`config.mk`:
```
export PLATFORM = ihp-sg13g2
export DESIGN_NAME = data_mem_requester_flat
export DESIGN_NICKNAME = d
export VERILOG_FILES = /design/src/rtl/data_mem_requester_if.sv /design/src/rtl/data_mem_requester.sv /design/src/flat_wrapper.sv
export SDC_FILE = /design/constraint.sdc
export NUM_CORES = 1
export LEC_CHECK = 0
export BUFFER_PORTS_ARGS = -buffer_cell sg13g2_buf_2
export CAP_MARGIN = 10
export CORE_MARGIN = 20
export CORE_UTILIZATION = 31
export CTS_CLUSTER_SIZE = 4
export DETAILED_ROUTE_END_ITERATION = 12
export PLACE_DENSITY = 0.63
export REMOVE_ABC_BUFFERS = 1
export SLEW_MARGIN = 5
export SYNTH_ARGS = -nofsm -noshare
export SYNTH_HDL_FRONTEND = slang
export SYNTH_SLANG_ARGS = --single-unit
```
`constraint.sdc`:
```
create_clock -name clk -period 1.6 [get_ports clk]
set_input_delay 0.08 -clock clk [delete_from_list [all_inputs] [get_ports clk]]
set_output_delay 0.08 -clock clk [all_outputs]
set_load 0.02 [all_outputs]
```
`src/rtl/data_mem_requester_if.sv`:
```
// Pipeline request/response channel and data-RAM port of the memory-stage requester.
// master = the requester itself; slave = the pipeline plus RAM that surround it.
interface data_mem_requester_if #(
    parameter int ADDR_WIDTH = 32
);
    logic                  req_valid;
    logic                  req_ready;
    logic                  req_write;
    logic [ADDR_WIDTH-1:0] req_addr;
    logic [31:0]           req_wdata;
    logic [2:0]            req_funct3;

    logic                  resp_valid;
    logic                  resp_ready;
    logic [31:0]           resp_rdata;
    logic                  resp_fault;

    logic [ADDR_WIDTH-1:0] mem_address;
    logic [31:0]           mem_data_in;
    logic                  mem_write;
    logic                  mem_read;
    logic [2:0]            mem_funct3;
    logic [31:0]           mem_data_out;
    logic                  mem_fault;

    modport master (
        input  req_valid, req_write, req_addr, req_wdata, req_funct3,
        input  resp_ready,
        input  mem_data_out, mem_fault,
        output req_ready,
        output resp_valid, resp_rdata, resp_fault,
        output mem_address, mem_data_in, mem_write, mem_read, mem_funct3
    );

    modport slave (
        output req_valid, req_write, req_addr, req_wdata, req_funct3,
        output resp_ready,
        output mem_data_out, mem_fault,
        input  req_ready,
        input  resp_valid, resp_rdata, resp_fault,
        input  mem_address, mem_data_in, mem_write, mem_read, mem_funct3
    );
endinterface

```
`src/rtl/data_mem_requester.sv`:
```
// Memory-stage requester: one load/store at a time, misaligned halfword/word
// accesses split into byte beats, load data assembled and extended.
//
// state  | meaning
// IDLE   | req_ready=1, waiting for a request
// ACCESS | one RAM beat per cycle until the last beat or a fault
// RESP   | resp_valid=1, rdata/fault held until the consumer accepts
module data_mem_requester #(
    parameter int ADDR_WIDTH = 32
) (
    input logic                    clk,
    input logic                    rst_n,
    data_mem_requester_if.master   bus
);
    localparam logic [1:0] IDLE   = 2'd0;
    localparam logic [1:0] ACCESS = 2'd1;
    localparam logic [1:0] RESP   = 2'd2;

    localparam logic [2:0] F3_B  = 3'b000;
    localparam logic [2:0] F3_H  = 3'b001;
    localparam logic [2:0] F3_W  = 3'b010;
    localparam logic [2:0] F3_BU = 3'b100;
    localparam logic [2:0] F3_HU = 3'b101;

    logic [1:0]            state;
    logic                  cap_write;
    logic [ADDR_WIDTH-1:0] cap_addr;
    logic [31:0]           cap_wdata;
    logic [2:0]            cap_funct3;
    logic                  cap_split;
    logic [1:0]            beat_cnt;
    logic [1:0]            last_beat;
    logic [31:0]           asm_data;
    logic [31:0]           resp_rdata_r;
    logic                  resp_fault_r;

    logic                  accept;
    logic                  req_legal;
    logic                  req_aligned;
    logic [1:0]            req_last;
    logic [ADDR_WIDTH-1:0] beat_addr;
    logic [7:0]            beat_wbyte;
    logic [31:0]           asm_next;
    logic                  last_now;

    function automatic logic [31:0] extend_load(input logic [2:0] f3, input logic [31:0] d);
        logic [31:0] r;
        case (f3)
            F3_B:    r = {{24{d[7]}}, d[7:0]};
            F3_BU:   r = {24'b0, d[7:0]};
            F3_H:    r = {{16{d[15]}}, d[15:0]};
            F3_HU:   r = {16'b0, d[15:0]};
            default: r = d;
        endcase
        return r;
    endfunction

    assign accept = bus.req_valid && (state == IDLE);

    always_comb begin
        req_legal   = 1'b0;
        req_aligned = 1'b1;
        req_last    = 2'd0;
        case (bus.req_funct3)
            F3_B, F3_H, F3_W: req_legal = 1'b1;
            F3_BU, F3_HU:     req_legal = !bus.req_write;
            default:          req_legal = 1'b0;
        endcase
        case (bus.req_funct3[1:0])
            2'b01:   req_aligned = !bus.req_addr[0];
            2'b10:   req_aligned = (bus.req_addr[1:0] == 2'b00);
            default: req_aligned = 1'b1;
        endcase
        if (!req_aligned) begin
            req_last = (bus.req_funct3[1:0] == 2'b01) ? 2'd1 : 2'd3;
        end
    end

    assign beat_addr  = cap_addr + ADDR_WIDTH'(beat_cnt);
    assign beat_wbyte = cap_wdata[{beat_cnt, 3'b000} +: 8];
    assign last_now   = (beat_cnt == last_beat);

    // split loads drop each beat's byte into its own lane; aligned loads take the word
    always_comb begin
        asm_next = asm_data;
        if (!cap_split) begin
            asm_next = bus.mem_data_out;
        end else begin
            asm_next[{beat_cnt, 3'b000} +: 8] = bus.mem_data_out[7:0];
        end
    end

    always_comb begin
        bus.mem_address = '0;
        bus.mem_data_in = 32'b0;
        bus.mem_write   = 1'b0;
        bus.mem_read    = 1'b0;
        bus.mem_funct3  = 3'b000;
        if (state == ACCESS) begin
            bus.mem_address = beat_addr;
            bus.mem_write   = cap_write;
            bus.mem_read    = !cap_write;
            bus.mem_funct3  = cap_split ? F3_B : cap_funct3;
            if (cap_write) begin
                bus.mem_data_in = cap_split ? {24'b0, beat_wbyte} : cap_wdata;
            end
        end
    end

    always_ff @(posedge clk or negedge rst_n) begin
        if (!rst_n) begin
            state        <= IDLE;
            cap_write    <= 1'b0;
            cap_addr     <= '0;
            cap_wdata    <= 32'b0;
            cap_funct3   <= 3'b000;
            cap_split    <= 1'b0;
            beat_cnt     <= 2'd0;
            last_beat    <= 2'd0;
            asm_data     <= 32'b0;
            resp_rdata_r <= 32'b0;
            resp_fault_r <= 1'b0;
        end else begin
            case (state)
                IDLE: begin
                    if (accept) begin
                        cap_write  <= bus.req_write;
                        cap_addr   <= bus.req_addr;
                        cap_wdata  <= bus.req_wdata;
                        cap_funct3 <= bus.req_funct3;
                        cap_split  <= !req_aligned;
                        last_beat  <= req_last;
                        beat_cnt   <= 2'd0;
                        asm_data   <= 32'b0;
                        if (req_legal) begin
                            state <= ACCESS;
                        end else begin
                            state        <= RESP;
                            resp_fault_r <= 1'b1;
                            resp_rdata_r <= 32'b0;
                        end
                    end
                end
                ACCESS: begin
                    // a fault abandons the remaining beats; bytes already stored stay stored
                    if (bus.mem_fault) begin
                        state        <= RESP;
                        resp_fault_r <= 1'b1;
                        resp_rdata_r <= 32'b0;
                    end else begin
                        if (!cap_write) begin
                            asm_data <= asm_next;
                        end
                        if (last_now) begin
                            state        <= RESP;
                            resp_fault_r <= 1'b0;
                            resp_rdata_r <= cap_write ? 32'b0 : extend_load(cap_funct3, asm_next);
                        end else begin
                            beat_cnt <= beat_cnt + 2'd1;
                        end
                    end
                end
                RESP: begin
                    if (bus.resp_ready) begin
                        state <= IDLE;
                    end
                end
                default: state <= IDLE;
            endcase
        end
    end

    assign bus.req_ready  = (state == IDLE);
    assign bus.resp_valid = (state == RESP);
    assign bus.resp_rdata = resp_rdata_r;
    assign bus.resp_fault = resp_fault_r;
endmodule
```
`src/flat_wrapper.sv`:
```
// flat-port wrapper written by rule: the top's interface ports become plain ports
module data_mem_requester_flat 
#(
    parameter int ADDR_WIDTH = 32
)
  (clk, rst_n, bus_req_valid, bus_req_write, bus_req_addr, bus_req_wdata, bus_req_funct3, bus_resp_ready, bus_mem_data_out, bus_mem_fault, bus_req_ready, bus_resp_valid, bus_resp_rdata, bus_resp_fault, bus_mem_address, bus_mem_data_in, bus_mem_write, bus_mem_read, bus_mem_funct3);
  data_mem_requester_if #(.ADDR_WIDTH(ADDR_WIDTH)) bus_i ();
  input logic clk;
  input logic rst_n;
  input wire logic [$bits(bus_i.req_valid)-1:0] bus_req_valid;
  input wire logic [$bits(bus_i.req_write)-1:0] bus_req_write;
  input wire logic [$bits(bus_i.req_addr)-1:0] bus_req_addr;
  input wire logic [$bits(bus_i.req_wdata)-1:0] bus_req_wdata;
  input wire logic [$bits(bus_i.req_funct3)-1:0] bus_req_funct3;
  input wire logic [$bits(bus_i.resp_ready)-1:0] bus_resp_ready;
  input wire logic [$bits(bus_i.mem_data_out)-1:0] bus_mem_data_out;
  input wire logic [$bits(bus_i.mem_fault)-1:0] bus_mem_fault;
  output wire logic [$bits(bus_i.req_ready)-1:0] bus_req_ready;
  output wire logic [$bits(bus_i.resp_valid)-1:0] bus_resp_valid;
  output wire logic [$bits(bus_i.resp_rdata)-1:0] bus_resp_rdata;
  output wire logic [$bits(bus_i.resp_fault)-1:0] bus_resp_fault;
  output wire logic [$bits(bus_i.mem_address)-1:0] bus_mem_address;
  output wire logic [$bits(bus_i.mem_data_in)-1:0] bus_mem_data_in;
  output wire logic [$bits(bus_i.mem_write)-1:0] bus_mem_write;
  output wire logic [$bits(bus_i.mem_read)-1:0] bus_mem_read;
  output wire logic [$bits(bus_i.mem_funct3)-1:0] bus_mem_funct3;
  assign bus_i.req_valid = bus_req_valid;
  assign bus_i.req_write = bus_req_write;
  assign bus_i.req_addr = bus_req_addr;
  assign bus_i.req_wdata = bus_req_wdata;
  assign bus_i.req_funct3 = bus_req_funct3;
  assign bus_i.resp_ready = bus_resp_ready;
  assign bus_i.mem_data_out = bus_mem_data_out;
  assign bus_i.mem_fault = bus_mem_fault;
  assign bus_req_ready = bus_i.req_ready;
  assign bus_resp_valid = bus_i.resp_valid;
  assign bus_resp_rdata = bus_i.resp_rdata;
  assign bus_resp_fault = bus_i.resp_fault;
  assign bus_mem_address = bus_i.mem_address;
  assign bus_mem_data_in = bus_i.mem_data_in;
  assign bus_mem_write = bus_i.mem_write;
  assign bus_mem_read = bus_i.mem_read;
  assign bus_mem_funct3 = bus_i.mem_funct3;
  data_mem_requester #(.ADDR_WIDTH(ADDR_WIDTH)) u_core (.clk(clk), .rst_n(rst_n), .bus(bus_i));
endmodule
```
`ihp-sg13g2_excerpts/config.mk`:
```
# From ihp-sg13g2/config.mk (excerpt)
# The design's config.mk overrides what is set with ?=.
export DONT_USE_CELLS += \
sg13g2_lgcp_1 \
sg13g2_sighold \
sg13g2_slgcp_1 \
sg13g2_dfrbp_2
export IO_PLACER_V ?= Metal2
export IO_PLACER_H ?= Metal3
export MIN_ROUTING_LAYER    ?= Metal2
export MAX_ROUTING_LAYER    ?= Metal5
```
`ihp-sg13g2_excerpts/tech.lef`:
```
# From ihp-sg13g2/lef/sg13g2_tech.lef (excerpt)
LAYER Metal2
  TYPE ROUTING ;
  DIRECTION VERTICAL ;
  PITCH 0.48 ;
  WIDTH 0.20 ;
END Metal2
LAYER Metal3
  TYPE ROUTING ;
  DIRECTION HORIZONTAL ;
  PITCH 0.42 ;
  WIDTH 0.20 ;
END Metal3
LAYER Metal4
  TYPE ROUTING ;
  DIRECTION VERTICAL ;
  PITCH 0.48 ;
  WIDTH 0.20 ;
END Metal4
LAYER Metal5
  TYPE ROUTING ;
  DIRECTION HORIZONTAL ;
  PITCH 0.42 ;
  WIDTH 0.20 ;
END Metal5
# From ihp-sg13g2/lef/sg13g2_stdcell.lef (excerpt)
SITE CoreSite
  CLASS CORE ;
  SIZE 0.48 BY 3.78 ;
END CoreSite
```
`ihp-sg13g2_excerpts/setRC.tcl`:
```
# From ihp-sg13g2/setRC.tcl (excerpt)
# Resistance in kohm and capacitance in pF, per um of wire. Final timing uses extracted values instead.
set_layer_rc -layer Metal2 -resistance 2.53519E-03 -capacitance 1.69121E-04
set_layer_rc -layer Metal3 -resistance 1.54329E-03 -capacitance 1.82832E-04
set_layer_rc -layer Metal4 -resistance 6.31424E-04 -capacitance 1.66454E-04
set_layer_rc -layer Metal5 -resistance 6.84051E-04 -capacitance 8.57431E-05
set_wire_rc -signal -resistance 2.07259E-03 -capacitance 1.73072E-04
set_wire_rc -clock -resistance 2.48603E-03 -capacitance 1.44812E-04
```
`ihp-sg13g2_excerpts/cells.lib`:
```
/* Excerpt of the cell library that the flow read, with its values unchanged. It holds, for a
   selection of cell families, the type with the most instances after synthesis of run 1. It also
   covers part of the worst setup path after synthesis of run 1. Delay tables are given for some
   arcs of that path, cut to the rows and columns near its slews and loads. Where several tables fit
   an arc's edges, the slowest sets its delay; tables that set no delay on this path are left out.
   The other tables are samples, cut to their first index points. Everything else is left out. */
/* ihp-sg13g2/lib/sg13g2_stdcell_typ_1p20V_25C.lib */
library (sg13g2_stdcell_typ_1p20V_25C) {
  delay_model : table_lookup;
  capacitive_load_unit (1,pf);
  leakage_power_unit : "1pW";
  time_unit : "1ns";
  voltage_unit : "1V";
  nom_temperature : 25;
  nom_voltage : 1.2;
  operating_conditions (sg13g2_stdcell_typ_1p20V_25C) {
    process : 1;
    temperature : 25;
    voltage : 1.2;
  }
  lu_table_template (TIMING_DELAY_7x7ds1) {
    variable_1 : input_net_transition;
    variable_2 : total_output_net_capacitance;
  }
  power_lut_template (passive_POWER_7x1ds1) {
    variable_1 : input_transition_time;
  }
  cell (sg13g2_a22oi_1) {
    area : 10.8486;
    cell_leakage_power : 138.865;
    pin (Y) {
      direction : "output";
      function : "!((A1*A2)+(B1*B2))";
      timing () {
        related_pin : "B1";
        timing_sense : negative_unate;
        timing_type : combinational;
        when : "(A1 * !A2)";
        cell_rise (TIMING_DELAY_7x7ds1) {
          index_1 ("0.0186, 0.0966");
          index_2 ("0.001, 0.0234");
          values ( \
            "0.0570122, 0.189285", \
            "0.0875936, 0.225227" \
          );
        }
      }
    }
    pin (A1) {
      direction : "input";
      capacitance : 0.00310361;
      rise_capacitance : 0.00308057;
      fall_capacitance : 0.00312665;
    }
    pin (A2) {
      direction : "input";
      capacitance : 0.00309569;
      rise_capacitance : 0.00314706;
      fall_capacitance : 0.00304433;
    }
    pin (B1) {
      direction : "input";
      capacitance : 0.00303787;
      rise_capacitance : 0.00317505;
      fall_capacitance : 0.0029007;
    }
    pin (B2) {
      direction : "input";
      capacitance : 0.00301539;
      rise_capacitance : 0.00307879;
      fall_capacitance : 0.002952;
    }
  }
  cell (sg13g2_buf_4) {
    area : 14.5152;
    pin (X) {
      direction : "output";
      function : "A";
      timing () {
        related_pin : "A";
        timing_sense : positive_unate;
        timing_type : combinational;
        cell_rise (TIMING_DELAY_7x7ds1) {
          index_1 ("0.0186, 0.0966");
          index_2 ("0.001, 0.0936");
          values ( \
            "0.0708627, 0.146472", \
            "0.112562, 0.189354" \
          );
        }
      }
    }
    pin (A) {
      direction : "input";
      capacitance : 0.00370215;
      rise_capacitance : 0.0038592;
      fall_capacitance : 0.00354511;
    }
  }
  cell (sg13g2_dfrbpq_1) {
    area : 48.9888;
    cell_leakage_power : 510.516;
    pin (Q) {
      direction : "output";
      function : "IQ";
      timing () {
        related_pin : "CLK";
        timing_sense : non_unate;
        timing_type : rising_edge;
        cell_rise (TIMING_DELAY_7x7ds1) {
          index_1 ("0.0186, 0.0966, 0.174");
          index_2 ("0.001, 0.0234");
          values ( \
            "0.156312, 0.221556", \
            "0.193883, 0.259702", \
            "0.219552, 0.28525" \
          );
        }
      }
    }
    pin (CLK) {
      direction : "input";
      capacitance : 0.00276968;
      rise_capacitance : 0.00296935;
      fall_capacitance : 0.00253673;
      internal_power () {
        rise_power (passive_POWER_7x1ds1) {
          index_1 ("0.0186, 0.0966");
          values ( \
            "0.0110468, 0.0106605" \
          );
        }
      }
    }
    pin (D) {
      direction : "input";
      capacitance : 0.00141962;
      rise_capacitance : 0.00140953;
      fall_capacitance : 0.00142972;
    }
    pin (RESET_B) {
      direction : "input";
      capacitance : 0.00508666;
      rise_capacitance : 0.00509659;
      fall_capacitance : 0.00507838;
    }
    ff (IQ,IQN) {
      clear : "RESET_B'";
      clocked_on : "CLK";
      next_state : "D";
    }
  }
  cell (sg13g2_inv_1) {
    area : 5.4432;
    cell_leakage_power : 63.0032;
    pin (Y) {
      direction : "output";
      function : "!(A)";
    }
    pin (A) {
      direction : "input";
      capacitance : 0.00286745;
      rise_capacitance : 0.0029192;
      fall_capacitance : 0.00281571;
    }
  }
  cell (sg13g2_mux2_1) {
    area : 18.144;
    cell_leakage_power : 246.339;
    pin (X) {
      direction : "output";
      function : "(!S*A0)+(S*A1)";
      timing () {
        related_pin : "A1";
        timing_sense : positive_unate;
        timing_type : combinational;
        cell_fall (TIMING_DELAY_7x7ds1) {
          index_1 ("0.0186, 0.0966, 0.174");
          index_2 ("0.001, 0.0234");
          values ( \
            "0.0969935, 0.171768", \
            "0.128675, 0.204437", \
            "0.152699, 0.230586" \
          );
        }
      }
      timing () {
        related_pin : "S";
        timing_sense : negative_unate;
        timing_type : combinational;
        when : "(A0 * !A1)";
        cell_fall (TIMING_DELAY_7x7ds1) {
          index_1 ("0.0186, 0.0966");
          index_2 ("0.001, 0.0234");
          values ( \
            "0.138607, 0.204684", \
            "0.171992, 0.237997" \
          );
        }
      }
    }
    pin (A0) {
      direction : "input";
      capacitance : 0.00278055;
      rise_capacitance : 0.00282301;
      fall_capacitance : 0.00273808;
    }
    pin (A1) {
      direction : "input";
      capacitance : 0.00288461;
      rise_capacitance : 0.0029269;
      fall_capacitance : 0.00284232;
    }
    pin (S) {
      direction : "input";
      capacitance : 0.00505031;
      rise_capacitance : 0.00509659;
      fall_capacitance : 0.00500403;
    }
  }
  cell (sg13g2_nand3_1) {
    area : 9.072;
    pin (Y) {
      direction : "output";
      function : "!(A*B*C)";
      timing () {
        related_pin : "A";
        timing_sense : negative_unate;
        timing_type : combinational;
        cell_fall (TIMING_DELAY_7x7ds1) {
          index_1 ("0.0186, 0.0966");
          index_2 ("0.001, 0.0234");
          values ( \
            "0.0439296, 0.180243", \
            "0.0694206, 0.217081" \
          );
        }
      }
    }
    pin (A) {
      direction : "input";
      capacitance : 0.00287977;
      rise_capacitance : 0.00291574;
      fall_capacitance : 0.0028438;
    }
    pin (B) {
      direction : "input";
      capacitance : 0.00300949;
      rise_capacitance : 0.00311491;
      fall_capacitance : 0.00290407;
    }
    pin (C) {
      direction : "input";
      capacitance : 0.00297917;
      rise_capacitance : 0.00310025;
      fall_capacitance : 0.00285809;
    }
  }
}
```
Word level (Yosys, flattened, before mapping):

Index checks and enable logic that the tools add are counted.

* register bits: 140
* output and inout bits: 104

* add/subtract/negate cells: 3
* eq/ne operators: 19
* shift-type cells: 3
* multiplexer cells: 40
* reduce and logical (&&, ||, !) cells: 17

Operator list (count)
* 2-to-1 mux 32 bit: 13
* one-hot mux 32 bit (2 select lines): 2
* one-hot mux 32 bit (4 select lines): 1
* adder 32 x 2 -> 32 bit: 1
* bitwise mux 32 bit: 1
* variable shift 8 x 7 -> 32 bit (first input constant): 1
* variable part select 32 x 6 -> 8 bit: 1
* variable part select 8 x 7 -> 32 bit: 1
* 2-to-1 mux 2 bit: 10
* == test 3 bit (second input constant): 4
* AND reduction 4 bit: 3
* != test 2 bit (second input constant): 5
* negation 5 -> 7 bit: 1
* == test 3 x 1 -> 1 bit (second input constant): 2
* zero test 3 bit: 2
* 2-to-1 mux 1 bit: 6
* 2-to-1 mux 3 bit: 2
* one-hot mux 1 bit (2 select lines): 3
* one-hot mux 2 bit (3 select lines): 1
* == test 2 x 1 -> 1 bit (second input constant): 2
* == test 2 bit (second input constant): 2
* zero test 1 bit: 4
* zero test 2 bit: 2
* one-hot mux 2 bit (2 select lines): 1
* 11 further kinds: 11

Longest topological paths before layout:

Gate-level depths: netlist of run 1.

* depth after elaboration: 9
* mapped depth: 9
* gate-level depth less buffers: 5

Worst setup path before layout of run 1:

OpenSTA, ideal clock, no wires.

* path type: register to register
* start: register u_core.beat_cnt[1]
* end: register u_core.resp_rdata_r[23], in the netlist u_core.bus.resp_rdata[23]
* setup time: 0.124 ns
* arrival: 1.094 ns
* setup slack: 0.382 ns
* stages on the path, launching flop included: 10
* period minus slack after synthesis: 1.218 ns
* cell sequence: dfrbpq_1 > buf_16 > nand2b_1 > buf_4 > mux2_1 > mux2_1 > a22oi_1 > buf_4 > buf_16 > nand3_1

* cells in the longest elaborated chain, start to end: 9

RTL lines
* start: declaration: RTL line data_mem_requester.sv:31 `logic [1:0] beat_cnt;`
* start signal: assignment: RTL line data_mem_requester.sv:159 `beat_cnt <= beat_cnt + 2'd1;`
* negation 5 -> 7 bit: RTL line data_mem_requester.sv:89 `asm_next[{beat_cnt, 3'b000} +: 8] = bus.mem_data_out[7:0];`
* variable part select 8 x 7 -> 32 bit or variable shift 8 x 7 -> 32 bit (tied branches): RTL line data_mem_requester.sv:89
* bitwise mux 32 bit: RTL line data_mem_requester.sv:89
* 2-to-1 mux 32 bit: RTL line data_mem_requester.sv:86 `if (!cap_split) begin`
* one-hot mux 32 bit (4 select lines): RTL line data_mem_requester.sv:48 `case (f3)`
* 2-to-1 mux 32 bit: RTL line data_mem_requester.sv:157 `resp_rdata_r <= cap_write ? 32'b0 : extend_load(cap_funct3, asm_next);`
* 2-to-1 mux 32 bit: RTL line data_mem_requester.sv:154 `if (last_now) begin`
* 2-to-1 mux 32 bit: RTL line data_mem_requester.sv:146 `if (bus.mem_fault) begin`
* one-hot mux 32 bit (2 select lines): RTL line data_mem_requester.sv:124 `case (state)`
* end signal: assignment: RTL line data_mem_requester.sv:157
* end: declaration: RTL line data_mem_requester.sv:34 `logic [31:0] resp_rdata_r;`

Several ways; a longest one is shown, not always the timed one. The select of a mux whose other input is x is not followed.
A chain may end at the register's enable or synchronous reset.

Worst setup path after layout of run 1:

* start: register u_core.cap_addr[12]
* end: output bus_mem_address[14]

* cells in the longest elaborated chain, start to end: 2

RTL lines
* start: declaration: RTL line data_mem_requester.sv:27 `logic [ADDR_WIDTH-1:0] cap_addr;`
* start signal: assignment: RTL line data_mem_requester.sv:128 `cap_addr <= bus.req_addr;`
* adder 32 x 2 -> 32 bit: RTL line data_mem_requester.sv:79 `assign beat_addr = cap_addr + ADDR_WIDTH'(beat_cnt);`
* 2-to-1 mux 32 bit: RTL line data_mem_requester.sv:99 `if (state == ACCESS) begin`
* end: declaration: RTL line flat_wrapper.sv:22 `output wire logic [$bits(bus_i.mem_address)-1:0] bus_mem_address;`

No other way between the ends.

The excerpt's cells in the synthesized netlist of run 1:

Cells by type
* dfrbpq_1: count 139, area of all instances 6809.4 µm²
* mux2_1: count 134, area of all instances 2431.3 µm²
* a22oi_1: count 66, area of all instances 716.0 µm²
* inv_1: count 54, area of all instances 293.9 µm²
* nand3_1: count 30, area of all instances 272.2 µm²
* buf_4: count 10, area of all instances 145.2 µm²
* other types (27): count 304, area of all instances 3001.0 µm²
* all cells: count 737, area of all instances 13669.0 µm²

Worst setup path after synthesis of run 1, arc by arc:

OpenSTA, ideal clock, no wires.

* path type: register to register
* clock arrival at the launching flip-flop: 0.0000 ns

Arc by arc
* dfrbpq_1: pins CLK to Q, edge in and out rise to rise, slew at the input 0.0000 ns, fanout 1, load capacitance 0.0173 pF, arc delay 0.1948 ns, arrival at the output 0.1948 ns
* buf_16: pins A to X, edge in and out rise to rise, slew at the input 0.0798 ns, fanout 10, load capacitance 0.0317 pF, arc delay 0.0917 ns, arrival at the output 0.2865 ns
* nand2b_1: pins A_N to Y, edge in and out rise to rise, slew at the input 0.0247 ns, fanout 1, load capacitance 0.0039 pF, arc delay 0.0630 ns, arrival at the output 0.3496 ns
* buf_4: pins A to X, edge in and out rise to rise, slew at the input 0.0309 ns, fanout 8, load capacitance 0.0408 pF, arc delay 0.1100 ns, arrival at the output 0.4596 ns
* mux2_1: pins S to X, edge in and out rise to fall, slew at the input 0.0572 ns, fanout 1, load capacitance 0.0028 pF, arc delay 0.1606 ns, arrival at the output 0.6201 ns
* mux2_1: pins A1 to X, edge in and out fall to fall, slew at the input 0.0350 ns, fanout 3, load capacitance 0.0088 pF, arc delay 0.1299 ns, arrival at the output 0.7500 ns
* a22oi_1: pins B1 to Y, edge in and out fall to rise, slew at the input 0.0519 ns, fanout 1, load capacitance 0.0039 pF, arc delay 0.0872 ns, arrival at the output 0.8373 ns
* buf_4: pins A to X, edge in and out rise to rise, slew at the input 0.0769 ns, fanout 7, load capacitance 0.0350 pF, arc delay 0.1301 ns, arrival at the output 0.9674 ns
* buf_16: pins A to X, edge in and out rise to rise, slew at the input 0.0532 ns, fanout 10, load capacitance 0.0292 pF, arc delay 0.0783 ns, arrival at the output 1.0457 ns
* nand3_1: pins A to Y, edge in and out rise to fall, slew at the input 0.0228 ns, fanout 1, load capacitance 0.0014 pF, arc delay 0.0480 ns, arrival at the output 1.0936 ns

* arrival: 1.0936 ns
* data required time: 1.4755 ns
* setup slack: 0.3819 ns

==> summary.md, run 1 <==
| Metric | Value |
|---|---|
| Vias | 6780 |
| Largest family of logic cells by synthesized area | multiplexers |
| Max Cap Viol | 0 |
| Routed WL per cell | 30.74 um |
| Worst IR Drop VDD | 10.04 mV |
| P_sw | 4.118 mW |
| Dpl hpwl | 26990 um |
| Syn. warnings | 1 |
| Multi-input gate area in the final layout | 0.005891 sq mm |
| Synth top area share | 0.4982 |
| Min Tclk post-route | 1.679 ns |
| Worst Hold Depth | 4 |
| Post-synthesis simple-gate area fraction | 0.1435 |
| Pwr Total | 15.95 mW |
| Vias/cell | 5.790 |
| First-pass GRT wire length | 52150 um |
| Final Hold Viols | 0 |
| Sw Ratio | 0.2582 |
| Unrepaired setup endpoints after global routing | true |
| Seq cells post-synth | 139 |
| Post-Synthesis Cells | 737 |
| Most frequent cell after synthesis | dfrbpq_1 |
| FF-to-FF path depth | 7 |
| Synthesized area per cell | 18.55 sq um |
| Post-synthesis compound-gate area fraction | 0.07561 |
| Synth unique cells | 33 |
| FMAX | 0.5955 GHz |
| FF+latch area | 0.006851 sq mm |
| CP max-delay cell | dfrbpq_2 |
| Failing checks | fanout limit, setup timing |
| Layout Cells excl Fill | 1171 |
| Pre-CTS WS | 0.09335 ns |
| Final Util | 0.4527 |
| Top cell family by delay on the critical path | simple AND/OR/NAND/NOR gates |
| Critical path type | register to output port |
| Worst endpoint required time | 1.52 ns |
| Reg power frac | 0.449 |
| Post-synth top area cell | dfrbpq_1 |
| Post-synthesis mux area share | 0.1779 |
| Crit path DAT | 1.60 ns |
| Final count of pins violating max slew | 0 |
| Hold WC Path Type | input pin to register |
| XOR/XNOR share of the synthesized area | 0.02867 |
| Drt total wl | 36000 um |
| Total track usage | 0.07406 |
| CP peak stage delay | 0.20 ns |
| Commonest cells post-synth | dfrbpq_1 (139), mux2_1 (134), a22oi_1 (66) |
| Least-Margin Pin Slew | 0.4427 ns |
| Die W | 250.0 um |
| Int Power | 11.83 mW |
| Comb power frac | 0.282 |
| Main synth FF type | dfrbpq_1 |
| Critical-path cell list | nand4_1 > nor4_2 > buf_2 > buf_2 > nand2_2 > buf_1 > xor2_1 > nor2_1 > buf_2 |
| Final GP Congestion | 0.5648 |
| Final #Nets | 1267 |
| Filler Cells Inserted | 2492 |
| Critical path peak fanout | 7 |
| Die H | 250.0 um |
| Status | complete, but fails checks |
| H-tree levels | 5 |
| Insertion delay to the later sink of the worst-skew pair | 0.37 ns |
| Initial core utilization | 0.3193 |
| Most frequent CP cell | buf_2 |
| Initial DRC count | 338 |
| Die area | 0.06250 sq mm |
| Clock power frac | 0.268 |
| IO Pins | 209 |
| Clk root buf | buf_8 |
| # diodes | 0 |
| PwrDens | 822.7 mW/mm^2 |
| Clk buf depth | 3 |
| Vias in the first global route | 7188 |
| Setup WS post-layout | -0.07930 ns |
| Initial antenna violation count | 0 |
| Synth top area cells | dfrbpq_1 (50%), mux2_1 (18%), a22oi_1 (5.2%) |
| Residual DRC | 0 |
| Setup crit end kind | output port |
| Share of layout cells above drive strength 1 | 0.2980 |
| CP startpoint kind | register |
| Critical path buffers and inverters | 4 |
| Layout area overhead | 41.78% |
| Endpoints failing setup | 21 |
| Total grt overflow | 0 |
| Period utilisation layout | 1.050 |
| Syn Std Cell Area | 0.01367 sq mm |
| Stages on the worst setup path | 9 |
| PortBufs | 208 |
| Core Region | 0.04282 sq mm |
| ANT nets after route | 0 |
| Register area share after synthesis | 0.4982 |
| Reg clk slew, reported paths | 0.03 ns |
| CTS sink count | 139 |
| Rel. slew slack | 0.8234 |
| Pleak | 1633 nW |
| Cell row count | 54 |
| Placed cells | 974 |
| Largest net degree at the start of global routing | 17 |
| Inserted Clock Buffers | 49 |
| Max-fanout violation count | 1 |
| TritonCTS clock tree | built |
| Clock Skews | 0.01155 ns |
| First-pass DRT Iterations | 5 |
| Tapcells inserted | 0 |
-- flip-flops by register name, summed over array words and instances (netlist names), 2 cells and up --
register	count
u_core.beat_cnt	2
u_core.asm_data	32
u_core.last_beat	2
u_core.bus.resp_rdata	32
u_core.cap_funct3	3
u_core.state	2
u_core.cap_wdata	32
u_core.cap_addr	32
-- power by group through the flow --
stage               sequential [mW]  clock [mW]  combinational, mW
floorplan                      7.15           0               2.66
global placement               7.19           0               3.88
detailed placement             7.21           0               3.90
CTS                            7.19        4.33               4.26
global route                   7.29        4.51               4.87
finish                         7.17        4.28               4.50
-- path summary, 6_finish.rpt --
path	slack (ns)	startpoint	end
max	-0.08	u_core.cap_addr[12]	bus_mem_address[14]
min	0.02	bus_mem_fault	u_core.beat_cnt[0]
max reg2reg	0.13	u_core.beat_cnt[0]	u_core.bus.resp_rdata[12]
min reg2reg	0.30	u_core.asm_data[24]	u_core.asm_data[24]
max in group asynchronous	0.65	rst_n	u_core.cap_wdata[16]
min in group asynchronous	0.32	rst_n	u_core.cap_addr[20]
-- layout by cell type (no fill, tap or decap), types with 23 or more instances in the layout --
cell,instances
buf_8,47
and2_1,41
dfrbpq_1,116
nand2_1,51
inv_1,65
buf_1,83
buf_2,232
nand3_1,30
mux2_1,134
dlygate4sd3_1,98
a22oi_1,66
dfrbpq_2,23
nor2_1,32
-- metal layers --
layer / vias to the layer above / GRT usage / routed length [um]
Metal1: 3525 / - / -
Metal2: 3138 / 0.1791 / 18590
Metal3: 113 / 0.1223 / 16610
Metal4: 4 / 0.0006307 / 778
Metal5: - / 0 / 24
-- cells by family after synthesis --
logic type / Yosys count
compound gates: 100
xor+xnor: 27
buf+inv: 117
simple gates: 220
mux: 134
flops: 139
-- worst reg2reg max path, delay by kind of cell, from the launching register on --
| family | cells | stage delay (ns) |
|---|---|---|
| AOI/OAI and AO/OA | 2 | 0.24 |
| xor gates and xnor gates | 1 | 0.20 |
| and+or+nand+nor | 2 | 0.43 |
| DFF | 1 | 0.19 |
| buffers and inverters | 2 | 0.28 |
-- timing repair --
item | CTS | global route
endpoints found under the hold margin | 118 | 0
endpoints found under the setup margin | 62 | 94
hold buffers | 98 | 0
pin swaps | 26 | 28
gates resized for setup | 53 | 35
setup buffers | 21 | 19
-- per-stage QoR --
step                hold WS, ns  TNS, ns  cell area (sq um)
floorplan                0.1770   -80.06              12920
global placement         0.2724        0              15550
detailed placement       0.2732        0              15550
CTS                    0.001801  -0.1029              19040
global route            0.01269   -3.965              19380
finish                  0.02415  -0.6775              19380
-- final cells by class --
type,instances,share of cell area
Clock buffer,49,0.07760
Clock inverter,11,0.003089
Inverter,54,0.01516
Multi-Input combinational cell,481,0.3039
Sequential cell,139,0.3535
Timing Repair Buffer,437,0.2467
Power figures use the tool's default switching activity.
==> run 2, diff against run 1 <==
--- a/config.mk
+++ b/config.mk
@@ -5,13 +5,14 @@
 export SDC_FILE = /design/constraint.sdc
 export NUM_CORES = 1
 export LEC_CHECK = 0
+export ABC_AREA = 1
 export BUFFER_PORTS_ARGS = -buffer_cell sg13g2_buf_2
 export CAP_MARGIN = 10
 export CORE_MARGIN = 20
-export CORE_UTILIZATION = 31
+export CORE_UTILIZATION = 54
 export CTS_CLUSTER_SIZE = 4
 export DETAILED_ROUTE_END_ITERATION = 12
-export PLACE_DENSITY = 0.63
+export PLACE_DENSITY = 0.95
 export REMOVE_ABC_BUFFERS = 1
 export SLEW_MARGIN = 5
 export SYNTH_ARGS = -nofsm -noshare
==> run 2 against run 1 <==
The flow still finishes with violations (fanout limit, setup timing); sequential share of layout area shrank 0.066 points; total power up 7.4%; utilization grew 37 points; cell count increased by 14%; critical endpoint is now bus_mem_address[27]; highest routed layer unchanged.
==> summary.md, run 2 <==
| Metric | Value |
|---|---|
| Initial core utilization | 0.5553 (+0.2360) |
| Rel. slew slack | 0.8781 (+0.05465) |
| Register area share after synthesis | 0.5248 (+0.02658) |
| Final GP Congestion | 0.5961 (+5.5%) |
| Die area | 0.03803 sq mm (-39%) |
| Setup crit end kind | output port |
| Commonest non-fill, non-tap cells in the layout | buf_2 (239), o21ai_1 (153), buf_1 (141) |
| Final Util | 0.8270 (+0.3743) |
| Largest net degree at the start of global routing | 17 (unchanged) |
| # diodes | 0 (unchanged) |
| IO Pins | 209 (unchanged) |
| Seq cells post-synth | 139 (unchanged) |
| Drt total wl | 46540 um (+29%) |
| Least-Margin Pin Slew | 0.3057 ns (-0.1370 ns) |
| Final count of pins violating max slew | 0 (unchanged) |
| Syn. warnings | 1 (unchanged) |
| First-pass DRT Iterations | 5 (unchanged) |
| Post-route setup TNS | -27.44 ns (-26.77 ns) |
| Setup WS post-layout | -1.541 ns (-1.461 ns) |
| Vias | 9017 (+33%) |
| Critical path type | register to output port |
| Reg clk slew, reported paths | 0.03 ns (about the same) |
| Max-fanout violation count | 1 (unchanged) |
| Hold WC Path Type | input pin to register |
| Worst endpoint required time | 1.52 ns (about the same) |
| Dpl hpwl | 24860 um (-7.9%) |
| Pwr Total | 17.13 mW (+7.4%) |
| CP startpoint kind | register |
| Core Region | 0.02337 sq mm (-45%) |
| Syn Std Cell Area | 0.01298 sq mm (-5.1%) |
| Commonest cells post-synth | o21ai_1 (153), dfrbpq_1 (139), nand2_1 (138) |
| Min Tclk post-route | 3.141 ns (+1.461 ns) |
| Commonest non-fill, non-tap cell in the layout | buf_2 |
| Tapcells inserted | 0 (unchanged) |
| Post-synth top area cell | dfrbpq_1 |
| Critical-path cell list | nand2_2 > o21ai_1 > nand4_1 > buf_2 > nor3_2 > nand4_1 > nor3_2 > nand4_1 > buf_2 > nor3_2 > nand4_1 > nor3_2 > nand2_2 > nor2_2 > buf_8 > xnor2_1 > nor2_1 > buf_2 |
| Share of layout cells above drive strength 1 | 0.2813 (-0.01669) |
| Die H | 195.0 um (-22%) |
| Placed cell areas | 0.01558 sq mm (+0.22%) |
| Clock Skews | 0.01344 ns (+0.001890 ns) |
| Vias/cell | 6.729 (+16%) |
| Final #Nets | 1436 (+13%) |
| Critical path buffers and inverters | 4 (unchanged) |
| Synth top area cells | dfrbpq_1 (52%), o21ai_1 (11%), nand2_1 (7.7%) |
| Status | complete, but fails checks |
| Vias in the first global route | 7967 (+11%) |
| Synthesized area per cell | 15.34 sq um (-17%) |
| Initial antenna violation count | 0 (unchanged) |
| TritonCTS clock tree | built |
| CP max-delay cell | nand4_1 |
| Most frequent cell after synthesis | o21ai_1 |
| Die W | 195.0 um (-22%) |
| Insertion delay to the later sink of the worst-skew pair | 0.38 ns (about the same) |
| Critical path peak fanout | 6 (-1) |
| Inserted Clock Buffers | 49 (unchanged) |
| Total grt overflow | 0 (unchanged) |
| Synth unique cells | 23 (-30%) |
| Routed WL per cell | 34.73 um (+13%) |
| Initial DRC count | 1138 (+240%) |
| Worst IR Drop VDD | 20.68 mV (+110%) |
| FMAX | 0.3184 GHz (-47%) |
| PwrDens | 886.1 mW/mm^2 (+7.7%) |
| Layout area overhead | 48.94% |
| Total track usage | 0.1437 (+0.06966) |
| Fin area | 0.01933 sq mm (-0.29%) |
| Post-Synthesis Cells | 846 (+15%) |
| CTS sink count | 139 (unchanged) |
| ANT nets after route | 0 (unchanged) |
| First-pass GRT wire length | 61610 um (+18%) |
| Pleak | 468.6 nW (-71%) |
| Final Hold Viols | 0 (unchanged) |
| Residual DRC | 0 (unchanged) |
| PortBufs | 208 (unchanged) |
| Clk root buf | buf_8 |
| Main synth FF type | dfrbpq_1 |
| H-tree levels | 5 (unchanged) |
| Unrepaired setup endpoints after global routing | true |
| Clk buf depth | 3 (unchanged) |
| CP peak stage delay | 0.24 ns (+0.04 ns) |
| Cell row count | 40 (-26%) |
| Crit path DAT | 3.06 ns (+1.46 ns) |
| Max Cap Viol | 0 (unchanged) |
| Top cell family by delay on the critical path | simple AND/OR/NAND/NOR gates |
| Endpoints failing setup | 52 (+150%) |
| Failing checks | fanout limit, setup timing |
| Period utilisation layout | 1.963 (+0.9133) |
| WHS | 0.03120 ns (+0.007041 ns) |
| Synth top area share | 0.5248 (+0.02658) |
[run 2: final cells by class]
| cell class | count | area [sq um] |
|---|---|---|
| timing repair buffer | 482 | 4892 |
| inverter | 96 | 546.1 |
| clock buffer | 49 | 1504 |
| sequential | 139 | 6819 |
| multi-input combinational | 563 | 5507 |
| fill | 714 | 4042 |
| clock inverter | 11 | 59.88 |
[run 2: worst paths after layout]
path | start | end | slack [ns] | depth (start not counted)
hold / removal | bus_mem_data_out[27] | u_core.asm_data[27] | 0.03 | 3
setup reg to reg | u_core.beat_cnt[1] | u_core.bus.resp_rdata[24] | -0.05 | 12
min in group asynchronous | rst_n | u_core.bus.resp_rdata[3] | 0.36 | 2
hold reg to reg | u_core.asm_data[25] | u_core.asm_data[25] | 0.29 | 2
setup / recovery | u_core.cap_addr[0] | bus_mem_address[27] | -1.54 | 18
max in group asynchronous | rst_n | u_core.cap_wdata[22] | 0.63 | 4
[run 2: metrics by stage]
stage	setup WS (ns)	instances
3_3_place_gp	-0.4662	1155
5_1_grt	-1.626	1340
3_5_place_dp	-0.6595	1155
4_1_cts	-0.9832	1333
2_1_floorplan	-1.802	798
6_report	-1.541	1340
[run 2: metal layers]
metal   up-vias  GRT usage  wire length (um)
Metal1     3875          -                 -
Metal2     4195     0.3951             21770
Metal3      920     0.1828             16870
Metal4       27    0.02551              7750
Metal5        -          0               137
[run 2: power by group]
part	total (mW)	switching [mW]	internal (mW)
sequential	7.35	0.723	6.63
clock	4.37	1.39	2.98
combinational	5.40	3.27	2.13
total	17.1	5.38	11.7
[run 2: logic make-up after synthesis]
kind of cell              Yosys count  synth area share
muxes                              49           0.06851
AOI/OAI and AO/OA                 209            0.1468
and+or+nand+nor                   301            0.1858
buffers and inverters             144           0.06963
xor gates and xnor gates            4          0.004474
DFF                               139            0.5248
[run 2: worst reg2reg max path: stages, from the launching register on]
cell and delay (ns):
dfrbpq_2 0.21, buf_1 0.17, xnor2_1 0.13, nand3_1 0.13
nand2_2 0.07, nor2_2 0.05, a21oi_1 0.15, nand2_2 0.13
nor2_2 0.10, buf_8 0.10, buf_4 0.12, nand2_1 0.08
o21ai_1 0.07
[run 2: repair_timing]
item / in CTS / in global routing
resized for setup: 39 / 66
setup endpoints to repair: 44 / 110
pin swaps: 8 / 25
setup buffers: 44 / 17
hold endpoints to repair: 94 / 0
hold buffers: 91 / 0
==> run 3, diff against run 2 <==
--- a/config.mk
+++ b/config.mk
@@ -8,6 +8,7 @@
 export ABC_AREA = 1
 export BUFFER_PORTS_ARGS = -buffer_cell sg13g2_buf_2
 export CAP_MARGIN = 10
+export CORE_ASPECT_RATIO = 1.25
 export CORE_MARGIN = 20
 export CORE_UTILIZATION = 54
 export CTS_CLUSTER_SIZE = 4
==> run 3 against run 2 <==
The flow still finishes with violations (fanout limit, setup timing); fmax up 6.3%; die area up 0.20%; sequential power down 0.5%; clock-buffer cell count unchanged; hold slack worse by 0.0066 ns; sequential cell count unchanged; setup slack better by 0.19 ns; global-route usage down 0.32 points; cell area down 0.28%; combinational power about the same.
==> summary.md, run 3 (synthesis gave the netlist of run 2 again) <==
| Metric | Value |
|---|---|
| IO Pins | 209 (unchanged) |
| Max Cap Viol | 0 (unchanged) |
| Initial DRC count | 889 (-22%) |
| Drt total wl | 42460 um (-8.8%) |
| # diodes | 0 (unchanged) |
| Final #Nets | 1421 (-1.0%) |
| Cell row count | 45 (+13%) |
| TritonCTS clock tree | built |
| First-pass DRT Iterations | 5 (unchanged) |
| FF-to-FF path depth | 13 (+1) |
| PwrDens | 881.3 mW/mm^2 (-0.55%) |
| Dpl hpwl | 25780 um (+3.7%) |
| Critical path peak fanout | 3 (-3) |
| Residual DRC | 0 (unchanged) |
| Worst Hold Depth | 3 (unchanged) |
| Failing checks | fanout limit, setup timing |
| CP startpoint kind | register |
| Vias | 8600 (-4.6%) |
| Stages on the worst setup path | 17 (-1) |
| Rel. slew slack | 0.8969 (+0.01877) |
| Max-fanout violation count | 1 (unchanged) |
| Core Region | 0.02351 sq mm (+0.62%) |
| Most frequent CP cell | nor3_2 |
| Vias/cell | 6.491 (-3.5%) |
| Die H | 213.3 um (+9.4%) |
| Clock Skews | 0.01129 ns (-0.002153 ns) |
| Reg clk slew, reported paths | 0.03 ns (about the same) |
| Status | complete, but fails checks |
| WHS | 0.02457 ns (-0.006629 ns) |
| CP max-delay cell | nand4_1 |
| Initial core utilization | 0.5519 (-0.003428) |
| Initial antenna violation count | 0 (unchanged) |
| CTS sink count | 139 (unchanged) |
| Worst endpoint required time | 1.52 ns (about the same) |
| Commonest non-fill, non-tap cell in the layout | buf_2 |
| Pwr Total | 16.99 mW (-0.83%) |
| Commonest non-fill, non-tap cells in the layout | buf_2 (228), o21ai_1 (153), dfrbpq_1 (133) |
| Insertion delay to the later sink of the worst-skew pair | 0.37 ns (about the same) |
| Routed WL per cell | 32.05 um (-7.7%) |
| Largest net degree at the start of global routing | 17 (unchanged) |
| Min Tclk post-route | 2.955 ns (-0.1852 ns) |
| Unrepaired setup endpoints after global routing | true |
| PortBufs | 208 (unchanged) |
| Tapcells inserted | 0 (unchanged) |
| Clk root buf | buf_8 |
| First-pass GRT wire length | 59340 um (-3.7%) |
| Critical path buffers and inverters | 3 (-1) |
| Hold WC Path Type | input pin to register |
| H-tree levels | 5 (unchanged) |
| Final Hold Viols | 0 (unchanged) |
| CP peak stage delay | 0.21 ns (-0.03 ns) |
| Setup crit end kind | output port |
| Least-Margin Pin Slew | 0.2586 ns (-0.04705 ns) |
| Clk buf depth | 3 (unchanged) |
| Filler Cells Inserted | 729 (+2.1%) |
| Setup WS post-layout | -1.355 ns (+0.1852 ns) |
| Critical path type | register to output port |
| Final count of pins violating max slew | 0 (unchanged) |
| Worst IR Drop VDD | 42.08 mV (+100%) |
| Final GP Congestion | 0.5956 (about the same) |
| Total grt overflow | 0 (unchanged) |
| Pleak | 485.2 nW (+3.5%) |
| Vias in the first global route | 7845 (-1.5%) |
| Die W | 178.7 um (-8.4%) |
| Top cell family by delay on the critical path | simple AND/OR/NAND/NOR gates |
| Total track usage | 0.1405 (-0.003250) |
| Endpoints failing setup | 56 (+7.7%) |
| Share of layout cells above drive strength 1 | 0.2732 (-0.008136) |
| Crit path DAT | 2.88 ns (-0.18 ns) |
| Inserted Clock Buffers | 49 (unchanged) |
| Period utilisation layout | 1.847 (-0.1158) |
| Critical-path cell list | nor2_2 > o21ai_1 > nand4_1 > nor3_2 > nand4_1 > buf_2 > nor3_2 > nand4_1 > nor3_2 > nand4_1 > nor3_2 > nand2_2 > buf_1 > nor2b_2 > nor2_1 > nor3_2 > buf_2 |
| Layout area overhead | 48.52% |
| ANT nets after route | 0 (unchanged) |
| FMAX | 0.3384 GHz (+6.3%) |
| Die area | 0.03811 sq mm (+0.20%) |
run 3: cell types whose count changed in the layout (fill, tap and decap cells not counted), sizes merged:
cell / before / now
buf: 440 / 426
dlygate4sd3: 91 / 90
run 3: worst register-to-register path, delay by kind of cell, from the launching register on:
family                 cells  stage delay (ns)
buffers and inverters      4             0.52
AOI/OAI and AO/OA          4             0.30
DFF                        1             0.19
and+or+nand+nor            5             0.53
run 3: repair_timing:
item	CTS	global route
gates resized for setup	42	58
endpoints found under the hold margin	92	0
setup buffers	20	15
hold buffers	90	0
pin swaps	6	14
setup endpoints to repair	91	105
run 3: stage by stage:
step                      TNS [ns]  utilization  cells  setup slack [ns]  area (sq um)
final                       -25.74       0.8196   1325            -1.355         19270
after global routing        -35.76       0.8196   1325            -1.552         19270
after CTS                   -17.29       0.8026   1310           -0.9403         18870
after detailed placement    -7.609       0.6618   1144           -0.5956         15560
after global placement      -4.720       0.6618   1144           -0.4253         15560
after floorplan            -185.15            -    798            -1.802         12600
run 3: per-layer routing:
metal   global-route usage  wire [um]  up-vias
Metal1                   -          -     3852
Metal4             0.02475       6071       14
Metal5                   0         52        -
Metal3              0.1817      15830      754
Metal2              0.3806      20500     3980
run 3: area by class of cell:
type	instances	area, sq um	area share
flip-flops and latches	139	6820	0.3539
clock buffers	49	1504	0.07805
multi-input cells	563	5456	0.2831
repair buffers	467	4895	0.2540
inverters	96	537.1	0.02787
clock inverters	11	59.88	0.003107
run 3: final timing paths:
path / slack [ns] / to / startpoint
max: -1.36 / bus_mem_address[26] / u_core.cap_addr[1]
min: 0.02 / u_core.asm_data[19] / bus_mem_data_out[19]
max reg2reg: -0.08 / u_core.bus.resp_rdata[17] / u_core.beat_cnt[0]
min reg2reg: 0.30 / u_core.bus.resp_rdata[6] / u_core.bus.resp_rdata[6]
max in group asynchronous: 0.63 / u_core.bus.resp_rdata[26] / rst_n
min in group asynchronous: 0.32 / u_core.bus.resp_rdata[4] / rst_n
run 3: report_power, final:
| part | internal [mW] | switching (mW) |
|---|---|---|
| Clock | 2.98 | 1.32 |
| Combinational | 2.25 | 3.12 |
| Sequential | 6.63 | 0.682 |
